`config.mk`:
```
export PLATFORM = asap7
export DESIGN_NAME = mem_bus_ctrl
export DESIGN_NICKNAME = d
export VERILOG_FILES = /design/src/rtl/mem_bus_ctrl.sv
export SDC_FILE = /design/constraint.sdc
export NUM_CORES = 1
export LEC_CHECK = 0
export BUFFER_PORTS_ARGS = -buffer_cell BUFx2_ASAP7_75t_R
export CAP_MARGIN = 20
export CORE_ASPECT_RATIO = 1.1
export CORE_MARGIN = 2
export CORE_UTILIZATION = 23
export CORNER = TC
export DETAILED_ROUTE_END_ITERATION = 8
export PLACE_DENSITY = 0.53
export SYNTH_ARGS = -nofsm -noshare
export SYNTH_HDL_FRONTEND = slang
export SYNTH_SLANG_ARGS = --single-unit
```
`constraint.sdc`:
```
# times in ps, capacitances in fF
create_clock -name clk -period 205 [get_ports clk]
set_input_delay 10.25 -clock clk [delete_from_list [all_inputs] [get_ports clk]]
set_output_delay 10.25 -clock clk [all_outputs]
set_load 3 [all_outputs]
```
`src/rtl/mem_bus_ctrl.sv`:
```
// mem_bus_ctrl: translates datapath load/store requests into accesses on an
// external 32-bit word bus. Sub-word stores are performed as read-modify-write:
// the current word is read, the datapath merges into it, and the result is
// written back.
// Optional build macro: MEM_TIMEOUT_EN adds an 8-bit bus wait counter that
// aborts a READ/WRITE into ERR after 256 cycles without bus_ack.
module mem_bus_ctrl (
    input  logic        clk,
    input  logic        rst_n,
    input  logic        mem_req,
    input  logic        mem_we,
    input  logic [1:0]  size,
    input  logic [31:0] d_addr,
    input  logic [31:0] dout,
    output logic [31:0] din,
    output logic        mem_busy,
    output logic        mem_done,
    output logic        mem_err,
    output logic [31:0] bus_addr,
    output logic [31:0] bus_wdata,
    output logic        bus_rd,
    output logic        bus_wr,
    input  logic        bus_ack,
    input  logic [31:0] bus_rdata
);

    typedef enum logic [2:0] {
        IDLE,
        READ,
        MERGE,
        WRITE,
        DONE,
        ERR
    } state_t;

    localparam logic [1:0] SIZE_DWORD   = 2'b10;
    localparam logic [1:0] SIZE_INVALID = 2'b11;

    state_t      state;
    state_t      state_next;
    logic        we_q;
    logic [1:0]  size_q;
    logic        timeout;

    // State register; reset aborts any transaction in flight.
    // NOTE: sequential state uses non-blocking (<=) so every flop samples
    // pre-edge values regardless of the order the blocks are evaluated in.
    always_ff @(posedge clk or negedge rst_n) begin
        if (!rst_n) begin
            state <= IDLE;
        end else begin
            state <= state_next;
        end
    end

    // Request capture, read data return and store data capture.
    always_ff @(posedge clk or negedge rst_n) begin
        if (!rst_n) begin
            bus_addr  <= '0;
            bus_wdata <= '0;
            din       <= '0;
            we_q      <= 1'b0;
            size_q    <= 2'b00;
        end else begin
            if (state == IDLE && mem_req) begin
                bus_addr <= {d_addr[31:2], 2'b00};
                we_q     <= mem_we;
                size_q   <= size;
            end
            if (state == READ && bus_ack) begin
                din <= bus_rdata;
            end
            if (state == MERGE) begin
                bus_wdata <= dout;
            end
        end
    end

`ifdef MEM_TIMEOUT_EN
    logic [7:0] wait_cnt;

    // Wait counter: runs while a strobe is unanswered, cleared outside READ/WRITE.
    always_ff @(posedge clk or negedge rst_n) begin
        if (!rst_n) begin
            wait_cnt <= '0;
        end else if (state == READ || state == WRITE) begin
            if (!bus_ack) begin
                wait_cnt <= wait_cnt + 8'd1;
            end
        end else begin
            wait_cnt <= '0;
        end
    end

    assign timeout = (wait_cnt == 8'hFF) && !bus_ack;
`else
    assign timeout = 1'b0;
`endif

    // Next-state and output decode.
    // NOTE: every output gets a default before the case so no path through
    // the block leaves a signal unassigned, which would infer a latch.
    always_comb begin
        state_next = state;
        bus_rd     = 1'b0;
        bus_wr     = 1'b0;
        mem_done   = 1'b0;
        mem_err    = 1'b0;
        mem_busy   = 1'b0;
        case (state)
            IDLE: begin
                mem_busy = mem_req;
                if (mem_req) begin
                    if (size == SIZE_INVALID) begin
                        state_next = ERR;
                    end else if (mem_we && size == SIZE_DWORD) begin
                        state_next = MERGE;
                    end else begin
                        state_next = READ;
                    end
                end
            end
            READ: begin
                mem_busy = 1'b1;
                bus_rd   = 1'b1;
                if (bus_ack) begin
                    // Only a sub-word store reaches READ with we set; it
                    // continues into the merge/write-back half.
                    state_next = (we_q && size_q != SIZE_DWORD) ? MERGE : DONE;
                end else if (timeout) begin
                    state_next = ERR;
                end
            end
            MERGE: begin
                mem_busy   = 1'b1;
                state_next = WRITE;
            end
            WRITE: begin
                mem_busy = 1'b1;
                bus_wr   = 1'b1;
                if (bus_ack) begin
                    state_next = DONE;
                end else if (timeout) begin
                    state_next = ERR;
                end
            end
            DONE: begin
                mem_done   = 1'b1;
                state_next = IDLE;
            end
            ERR: begin
                mem_busy   = 1'b1;
                mem_done   = 1'b1;
                mem_err    = 1'b1;
                state_next = IDLE;
            end
            default: begin
                state_next = IDLE;
            end
        endcase
    end

endmodule

```
==> out/metrics.yaml, run 1 <==
routing:
  wl_per_cell_um: 1.77
  dr.pass1.iters: 4
  via_per_inst: 5.22
  wl_m2_um: 789
  ant_nets: 0
  vias: 6369
  drc: 0
  dr.max_layer_used: "M5"
  dr_wl_m4_um: 242
  dr.first_iter.drc_count: 134
  totalWireLength_um: 2170
  dr_wl_m3_um: 1010
layout:
  fin_area_um2: 121
  multi_input_comb_area_um2: 22.9
  ff_latch_area_um2: 37.9
  synthToLayoutAreaGrowth_pct: 84.8
  diodes: 0
  n_fill_cell: 1294
  drive_gt1_share_pct: 59.9
  nNetsFinal: 1190
setup_path:
  cp_max_fo: 4
  crit_end: "mem_busy"
  crit_required_ps: 195
  crit_path_frequent_cell: "BUFx3"
  reg2regPathDepth: 6
  start_kind: "register"
  worstSetupStartpoint: "state[1]$_DFFE_PN0P_"
  critPathMaxStageDelay_ps: 76
  worst_ep_arrival_time_ps: 240
  rr_endpoint: "bus_wdata[3]$_DFFE_PN0P_"
  path_depth: 4
  endpoint_kind: "primary output"
  r2r_start: "state[0]$_DFFE_PN0P_"
  cpMaxStageDelayCell: "DFFASRHQNx1"
  r2r_slack_ps: -42
  critPathBufInv: 2
  worstSetupPathType: "register to primary output"
  critical_path.cell_chain: "BUFx3 > AND2x4 > AO21x1 > BUFx3"
  cp_top_family: "flip-flops"
hold_path:
  hold_path_class: "input port to register"
cts:
  cts.clk_slew.worst_paths_ps: 31
  cts.path.max_buffers: 2
  cts_htree_levels: 3
  root_buffer: "BUFx4"
  clock_sinks: 100
  clk_latency_ps: 68
  numCtsBuffers: 9
  cts_tree: "done"
sta:
  fin_crit_sh_pct: 122
  drv_slew: 0
  rsz0062_at_grt: "true"
  finalSetupViolCount: 103
  fmax_mhz: 4000
  hold_viol: 0
  final.setup.worst_slack_ps: -44.9
  worst_pin_slew_ps: 138
  max_slew_margin_pct: 56.7
  finalCriticalPeriod_ps: 250
  skew_ps: 5.24
die:
  coreArea_um2: 276
  die_x_um: 20.1
  core.rowCount: 64
  start_util_pct: 23.6
  die_h_um: 21.7
  dieArea_um2: 435
  num_io_pins: 204
synth:
  synth_comb_area_leader: "simple AND/OR/NAND/NOR gates"
  synthTopCellsByArea: "DFFASRHQNx1 (58%), NOR2x1 (13%), AO21x1 (11%)"
  synth_cells: 445
  synth_area_leader_cell: "DFFASRHQNx1"
  synth_fa_ha_area_share_pct: 0
  yosysUniqueCellTypes: 23
  synthXorXnorAreaFrac_pct: 0
  ys.warnings.count: 1
  syn_area_um2: 65.3
  syn_area_per_cell_um2: 0.147
  synth_top_cell_area_share_pct: 58.1
  ys_ff_latch: 100
  synth-compound-area-share_pct: 14.8
  yosysSeqAreaShare_pct: 58.1
  synth-simple-area-share_pct: 15.2
global_routing:
  grt_pass1_wl_um: 3070
  gr-total-overflow: 0
  grt_use_total_pct: 5.55
  grt_max_degree: 26
  grt_pass1_vias: 5538
placement:
  io_buffers: 199
  placed_cell_area_um2: 87.6
  place.gp.congestion: 0.530
  pre_cts_slack_ps: -27.7
  place_hpwl_um: 1390
pwr:
  leakage_nw: 92.4
  power_mw: 3.75
  p_per_area_nw_per_um2: 31100
  vdd_drop_max_mv: 9.50
run_status:
  status: "complete, but fails checks"
  violations: "setup timing"
job:
  drv_cap: 0
cell usage after synthesis (all sizes together):
library cell and count:
DFFASRHQN 100, INV 100, AO21 99, NOR2 97, BUF 25, AND3 7, AND2 4, NAND2 3
AND4 2, AOI21 2, AO22 1, AO32 1, OA211 1, OAI21 1, TIEHI 1, TIELO 1
timing repair:
| action | 4_1_cts | 5_1_grt |
|---|---|---|
| hold buffers | 184 | 115 |
| setup buffers | 17 | 7 |
| endpoints found under the setup margin | 102 | 109 |
| gates cloned | 16 | 2 |
| resized for setup | 100 | 25 |
| hold endpoints to repair | 125 | 100 |
| pin swaps | 18 | 7 |
worst register-to-register path, stage by stage (launching register included):
cell         delay, ps
DFFASRHQNx1         72
BUFx3               26
BUFx6f              18
AND3x2              48
BUFx10              36
NOR2x1              16
AO21x1              25
worst min path at each step:
stage / start / to / slack, ps / depth (start not counted)
floorplan: rst_n / bus_addr[10]$_DFFE_PN0P_ / -11 / 0
global placement: rst_n / bus_addr[19]$_DFFE_PN0P_ / 29 / 1
detailed placement: rst_n / bus_addr[19]$_DFFE_PN0P_ / 29 / 1
CTS: bus_rdata[24] / din[24]$_DFFE_PN0P_ / -41 / 2
global route: d_addr[3] / bus_addr[3]$_DFFE_PN0P_ / 1 / 5
finish: bus_ack / state[0]$_DFFE_PN0P_ / 5 / 5
power breakdown:
part           switching [mW]  internal, mW
Clock                   0.193         0.162
Combinational            1.03          1.15
Sequential              0.253         0.961
Total                    1.48          2.27
sequential cells by signal, indices dropped and copies added (netlist names):
signal and flops:
we_q 1, bus_addr 30, bus_wdata 32, din 32, state 3, size_q 2
cells by family after synthesis:
group,Yosys count
AOI/OAI and AO/OA,105
buffers and inverters,125
DFF,100
other,2
and+or+nand+nor,113
cells in the final DEF, fill, tap and decap left out, types with 2 or more instances in the layout:
| cell type | instances |
|---|---|
| NOR2x2 | 54 |
| AND2x2 | 2 |
| AO21x1 | 80 |
| BUFx2 | 492 |
| AND4x2 | 2 |
| AO21x2 | 19 |
| BUFx10 | 3 |
| DFFASRHQNx1 | 100 |
| INVx1 | 99 |
| NOR2x1 | 43 |
| AND2x4 | 2 |
| INVx3 | 2 |
| BUFx4 | 9 |
| TIEHIx1 | 100 |
| BUFx6f | 20 |
| TIELOx1 | 2 |
| NAND2x1 | 3 |
| BUFx8 | 2 |
| AND3x1 | 6 |
| AOI21x1 | 2 |
| BUFx3 | 29 |
| BUFx12f | 15 |
layer usage:
layer  track usage, %  up-vias
M1                  -     2513
M2               11.5     3345
M3               10.6      392
M4               3.00      119
M5               2.13        0
M6                  0        0
M7                  0        -
per-stage QoR:
| stage | TNS, ps | util, % | cells | hold WS [ps] |
|---|---|---|---|---|
| floorplan | -888 | - | 545 | -10.9 |
| global placement | -2013 | 31.7 | 867 | 28.9 |
| detailed placement | -1999 | 31.7 | 867 | 29.0 |
| CTS | -3055 | 40.2 | 1100 | -41.3 |
| global route | -4009 | 43.7 | 1220 | 1.50 |
| finish | -3215 | 43.7 | 1220 | 4.64 |
area by class of cell:
type,count,area share (%)
repair buffers,556,37.6
flip-flops and latches,100,31.4
multi-input cells,218,19.0
tie cells,102,3.70
inverters,100,3.65
well taps,128,3.09
clock buffers,14,1.45
clock inverters,2,0.133
Note: power is estimated with default switching activity, not from simulation.
==> run 2, diff against run 1 <==
--- a/config.mk
+++ b/config.mk
@@ -7,3 +7,3 @@
 export LEC_CHECK = 0
-export BUFFER_PORTS_ARGS = -buffer_cell BUFx2_ASAP7_75t_R
+export BUFFER_PORTS_ARGS = -buffer_cell BUFx4_ASAP7_75t_R
 export CAP_MARGIN = 20
@@ -14,2 +14,3 @@
 export DETAILED_ROUTE_END_ITERATION = 8
+export HOLD_SLACK_MARGIN = 15.0
 export PLACE_DENSITY = 0.53
==> constraint.sdc (replaced) <==
# times in ps, capacitances in fF
create_clock -name clk -period 205 [get_ports clk]
set_input_delay 41 -clock clk [delete_from_list [all_inputs] [get_ports clk]]
set_output_delay 41 -clock clk [all_outputs]
set_load 3 [all_outputs]
==> out/metrics.yaml, run 2 (synthesized netlist as in run 1, its figures left out) <==
routing:
  drc: 0  # unchanged
  wl_per_cell_um: 1.79  # was 1.77 um
  via_per_inst: 5.21  # was 5.22
  ant_nets: 0  # unchanged
  dr.pass1.iters: 3  # was 4
  dr.first_iter.drc_count: 115  # was 134
  vias: 6412  # was 6369
  totalWireLength_um: 2200  # was 2170 um
die:
  num_io_pins: 204  # unchanged
  die_h_um: 21.7  # unchanged
  die_x_um: 20.1  # unchanged
  dieArea_um2: 435  # unchanged
  core.rowCount: 64  # unchanged
  coreArea_um2: 276  # unchanged
  start_util_pct: 23.6  # unchanged
setup_path:
  r2r_slack_ps: -54  # was -42 ps
  critPathMaxStageDelay_ps: 65  # was 76 ps
  start_kind: "register"  # unchanged
  worstSetupPathType: "register to primary output"  # unchanged
  cp_top_family: "buffers and inverters"  # was flip-flops
  worst_ep_arrival_time_ps: 233  # was 240 ps
  cp_max_fo: 5  # was 4
  crit_required_ps: 164  # was 195 ps
  critPathBufInv: 3  # was 2
  crit_path_frequent_cell: "BUFx6f"  # was BUFx3
  critical_path.cell_chain: "BUFx3 > BUFx6f > NAND2x2 > AO21x1 > BUFx6f"  # was BUFx3 > AND2x4 > AO21x1 > BUFx3
  endpoint_kind: "primary output"  # unchanged
  cpMaxStageDelayCell: "DFFASRHQNx1"  # unchanged
pwr:
  pwr-share-comb_pct: 68.4  # was 58.2%
  p_per_area_nw_per_um2: 34800  # was 31100 nW/um2
  leakage_nw: 122  # was 92.4 nW
  p_sw_share_pct: 35.5  # was 39.4%
  p_seq_share_pct: 24.2  # was 32.3%
  power_mw: 4.70  # was 3.75 mW
  pwr-share-clk_pct: 7.4  # was 9.4%
  internal-power_mw: 3.03  # was 2.27 mW
  vdd_drop_max_mv: 11.0  # was 9.50 mV
  p_switching_mw: 1.67  # was 1.48 mW
layout:
  final_cell_mix: "BUFx2 (202), BUFx3 (126), BUFx6f (115)"  # was BUFx2 (492), DFFASRHQNx1 (100), TIEHIx1 (100)
  synthToLayoutAreaGrowth_pct: 107  # was 84.8%
  largestRegisters: "bus_wdata x32, din x32, bus_addr x30"  # unchanged
  drive_gt1_share_pct: 61.6  # was 59.9%
  final_common_cell: "BUFx2"  # unchanged
  nNetsFinal: 1200  # was 1190
  diodes: 0  # unchanged
cts:
  clk_latency_ps: 66  # was 68 ps
  cts_tree: "done"  # unchanged
  root_buffer: "BUFx4"  # unchanged
  cts.clk_slew.worst_paths_ps: 28  # was 31 ps
  clock_sinks: 100  # unchanged
  cts.path.max_buffers: 2  # unchanged
  cts_htree_levels: 3  # unchanged
  numCtsBuffers: 9  # unchanged
sta:
  whs_ps: 21.5  # was 4.64 ps
  hold_viol: 0  # unchanged
  rsz0062_at_grt: "true"  # unchanged
  max_slew_margin_pct: 70.5  # was 56.7%
  skew_ps: 4.10  # was 5.24 ps
  fin_crit_sh_pct: 134  # was 122%
  fmax_mhz: 3650  # was 4000 MHz
  final.setup.worst_slack_ps: -68.7  # was -44.9 ps
  finalSetupViolCount: 199  # was 103
  drv_slew: 0  # unchanged
  worst_pin_slew_ps: 94.2  # was 138 ps
  finalCriticalPeriod_ps: 274  # was 250 ps
placement:
  place.gp.congestion: 0.538  # was 0.530
  io_buffers: 199  # unchanged
  place_hpwl_um: 1390  # about the same
hold_path:
  hold_path_class: "input port to register"  # unchanged
global_routing:
  grt_max_degree: 22  # was 26
  grt_use_total_pct: 5.87  # was 5.55%
  grt_pass1_vias: 6101  # was 5538
  gr-total-overflow: 0  # unchanged
  grt_pass1_wl_um: 3270  # was 3070 um
run_status:
  violations: "setup timing"  # unchanged
  status: "complete, but fails checks"  # unchanged
job:
  drv_cap: 0  # unchanged
[run 2: cell count changes in the layout (fill, tap and decap cells not counted), moves of 8 or more]
cell	change
BUFx6f	+95
NOR2x2	+13
BUFx12f	+8
BUFx4	+102
NOR2x1	-13
BUFx3	+97
BUFx2	-290
[run 2: area by class of cell]
class,count,area [um2]
Inverter,100,4.42
Clock buffer,16,1.87
Sequential cell,100,37.9
Tap cell,128,3.73
Fill cell,1323,141
Timing Repair Buffer,565,58.7
Tie cell,102,4.46
Multi-Input combinational cell,219,24.0
[run 2: timing repair]
item	4_1_cts	5_1_grt
endpoints found under the setup margin	196	199
cloned	16	6
hold endpoints to repair	120	8
pin swaps	34	17
hold buffers	190	8
resized for setup	297	39
setup buffers	86	41
[run 2: power groups by stage]
stage	Clock (mW)	Combinational [mW]	Sequential, mW
final	0.349	3.21	1.14
after global routing	0.373	3.34	1.16
after CTS	0.360	2.93	1.15
after detailed placement	0	1.88	1.20
after global placement	0	1.87	1.20
after floorplan	0	1.29	1.17
[run 2: final timing paths]
kind,start,to,cells past startpoint
setup / recovery,state[1]$_DFFE_PN0P_,mem_busy,5
hold / removal,bus_rdata[26],din[26]$_DFFE_PN0P_,3
setup reg to reg,state[2]$_DFFE_PN0P_,din[30]$_DFFE_PN0P_,7
hold reg to reg,bus_wdata[24]$_DFFE_PN0P_,bus_wdata[24]$_DFFE_PN0P_,2
max in group asynchronous,rst_n,bus_addr[28]$_DFFE_PN0P_,4
min in group asynchronous,rst_n,bus_addr[16]$_DFFE_PN0P_,4
[run 2: worst register-to-register path, stage delays in order (launching register included)]
cell and delay, ps:
DFFASRHQNx1 70, BUFx3 28, BUFx3 19, AND4x2 46, BUFx6f 29, BUFx12f 24, NOR2x2 13, AO21x2 26
[run 2: metal layers]
metal  routed length (um)  part of all wire, %  GRT usage [%]  vias to the layer above
M1                      -                    -              -                     2535
M2                    828                   38           11.9                     3405
M3                   1060                   48           11.7                      354
M4                    211                  9.6           3.00                      118
M5                    105                  4.8           2.07                        0
M6                      0                    0              0                        0
M7                      0                    0              0                        -
[run 2: stage by stage]
step	utilization, %	setup slack, ps	TNS [ps]	area [um2]	std cells
2_1_floorplan	-	-20.9	-888	70.9	545
3_3_place_gp	34.1	-24.5	-1854	94.2	873
3_5_place_dp	34.1	-25.6	-1896	94.2	873
4_1_cts	46.6	-73.0	-4763	129	1179
5_1_grt	48.9	-85.2	-5933	135	1230
6_report	48.9	-68.7	-3898	135	1230
==> run 3, diff against run 2 <==
clock period = 235 ps   (was 205 ps; I/O delays follow)
==> out/metrics.yaml, run 3 (synthesized netlist as in run 1, its figures left out) <==
global_routing:
  grt_use_total_pct: 4.93  # was 5.87%
  grt_pass1_vias: 4900  # was 6101
  grt_max_degree: 39  # was 22
  grt_pass1_wl_um: 2750  # was 3270 um
  gr-total-overflow: 0  # unchanged
routing:
  wl_per_cell_um: 1.78  # was 1.79 um
  dr.pass1.iters: 4  # was 3
  wl_m2_um: 735  # was 828 um
  dr_wl_m3_um: 779  # was 1060 um
  vias: 5478  # was 6412
  totalWireLength_um: 1870  # was 2200 um
  via_per_inst: 5.22  # was 5.21
  ant_nets: 0  # unchanged
  drc: 0  # unchanged
  dr.first_iter.drc_count: 110  # was 115
  dr_wl_m4_um: 223  # was 211 um
sta:
  hold_viol: 0  # unchanged
  whs_ps: 15.8  # was 21.5 ps
  finalCriticalPeriod_ps: 277
  drv_slew: 0  # unchanged
  fmax_mhz: 3600
  max_slew_margin_pct: 62.2  # was 70.5%
  rsz0062_at_grt: "true"  # unchanged
  final.setup.worst_slack_ps: -42.4  # was -68.7 ps
  worst_pin_slew_ps: 121  # was 94.2 ps
  skew_ps: 3.64  # was 4.10 ps
  finalSetupViolCount: 56  # was 199
  fin_crit_sh_pct: 118
  final.setup.tns_ps: -954  # was -3898 ps
pwr:
  vdd_drop_max_mv: 7.51  # was 11.0 mV
  leakage_nw: 85.1  # was 122 nW
  power_mw: 3.16  # was 4.70 mW
  p_per_area_nw_per_um2: 28800  # was 34800 nW/um2
layout:
  synthToLayoutAreaGrowth_pct: 68.2  # was 107%
  final_common_cell: "BUFx4"  # was BUFx2
  diodes: 0  # unchanged
  n_fill_cell: 1369  # was 1323
  drive_gt1_share_pct: 47.1  # was 61.6%
  final_cell_mix: "BUFx4 (194), BUFx2 (135), DFFASRHQNx1 (100), TIEHIx1 (100), INVx1 (99)"  # was BUFx2 (202), BUFx3 (126), BUFx6f (115)
  multi_input_comb_area_um2: 19.9  # was 24.0 um2
  nNetsFinal: 1020  # was 1200
  stdcell_count: 1050  # was 1230
  ff_latch_area_um2: 37.9  # unchanged
  fin_area_um2: 110  # was 135 um2
  post-route-util_pct: 39.8  # was 48.9%
  largestRegisters: "bus_wdata x32, din x32, bus_addr x30"  # unchanged
setup_path:
  critPathMaxStageDelay_ps: 81  # was 65 ps
  cp_max_fo: 6  # was 5
  worst_ep_arrival_time_ps: 230  # was 233 ps
  critical_path.cell_chain: "BUFx3 > NAND2x1 > AO21x1 > BUFx6f"  # was BUFx3 > BUFx6f > NAND2x2 > AO21x1 > BUFx6f
  crit_required_ps: 188  # was 164 ps
  endpoint_kind: "primary output"  # unchanged
  worstSetupPathType: "register to primary output"  # unchanged
  start_kind: "register"  # unchanged
  cpMaxStageDelayCell: "DFFASRHQNx1"  # unchanged
die:
  dieArea_um2: 435  # unchanged
  core.rowCount: 64  # unchanged
  die_h_um: 21.7  # unchanged
  num_io_pins: 204  # unchanged
  coreArea_um2: 276  # unchanged
  start_util_pct: 23.6  # unchanged
  die_x_um: 20.1  # unchanged
placement:
  place_hpwl_um: 1360  # was 1390 um
  dp.cells: 864  # was 873
  placed_cell_area_um2: 92.3  # was 94.2 um2
  pre_cts_slack_ps: -2.35  # was -25.6 ps
  place.gp.congestion: 0.536  # was 0.538
  io_buffers: 199  # unchanged
cts:
  root_buffer: "BUFx4"  # unchanged
  clk_latency_ps: 66  # about the same
  cts.path.max_buffers: 2  # unchanged
  cts_htree_levels: 3  # unchanged
  clock_sinks: 100  # unchanged
  numCtsBuffers: 9  # unchanged
  cts.clk_slew.worst_paths_ps: 34  # was 28 ps
  cts_tree: "done"  # unchanged
hold_path:
  hold_path_class: "input port to asynchronous set/reset pin"  # was input port to register
run_status:
  violations: "setup timing"  # unchanged
  status: "complete, but fails checks"  # unchanged
job:
  drv_cap: 0  # unchanged
run 3: cell count changes in the layout (fill, tap and decap cells not counted), moves of 13 or more:
| cell | previous run | this run |
|---|---|---|
| BUFx3 | 126 | 29 |
| NOR2x2 | 67 | 4 |
| BUFx4 | 111 | 194 |
| BUFx6f | 115 | 16 |
| BUFx12f | 23 | 10 |
| NOR2x1 | 30 | 93 |
| BUFx2 | 202 | 135 |
run 3: critical path, delay by kind of cell, from the launching register on:
family | cells | cell delay, ps
buffers and inverters | 2 | 50
AOI/OAI and AO/OA | 1 | 22
DFF | 1 | 81
and+or+nand+nor | 1 | 10
run 3: worst paths after layout:
check / cells after the start / start / to / slack, ps
max: 4 / state[1]$_DFFE_PN0P_ / mem_busy / -42
min: 3 / rst_n / bus_wdata[1]$_DFFE_PN0P_ / 16
max reg2reg: 7 / state[1]$_DFFE_PN0P_ / bus_wdata[7]$_DFFE_PN0P_ / -27
min reg2reg: 2 / bus_addr[11]$_DFFE_PN0P_ / bus_addr[11]$_DFFE_PN0P_ / 74
max in group asynchronous: 3 / rst_n / size_q[0]$_DFFE_PN0P_ / 158
min in group clk: 3 / d_addr[29] / bus_addr[29]$_DFFE_PN0P_ / 19
run 3: area by class of cell:
type	instances	share of cell area, %
flip-flops and latches	100	34.5
repair buffers	386	34.3
multi-input cells	218	18.1
tie cells	102	4.06
inverters	100	4.01
well taps	128	3.40
clock buffers	12	1.27
clock inverters	4	0.332
run 3: repair_timing:
action                                  4_1_cts  5_1_grt
cloned                                        2        6
hold endpoints to repair                    126       34
setup buffers                                 4       24
endpoints found under the setup margin       39      104
pin swaps                                     3        4
hold buffers                                100       34
gates resized for setup                      22       44
run 3: layer usage:
metal	share of wire (%)	vias to the layer above	GRT usage [%]
M1	-	2173	-
M2	39	2866	11.0
M3	42	314	8.28
M4	12	125	3.01
M5	6.8	0	2.18
M6	0	0	0
M7	0	-	0
run 3: power breakdown:
part,leakage (nW),switching (mW),total (mW),internal (mW)
registers,16.9,0.174,1.01,0.837
logic,66.0,0.824,1.85,1.03
clock network,2.19,0.177,0.296,0.118
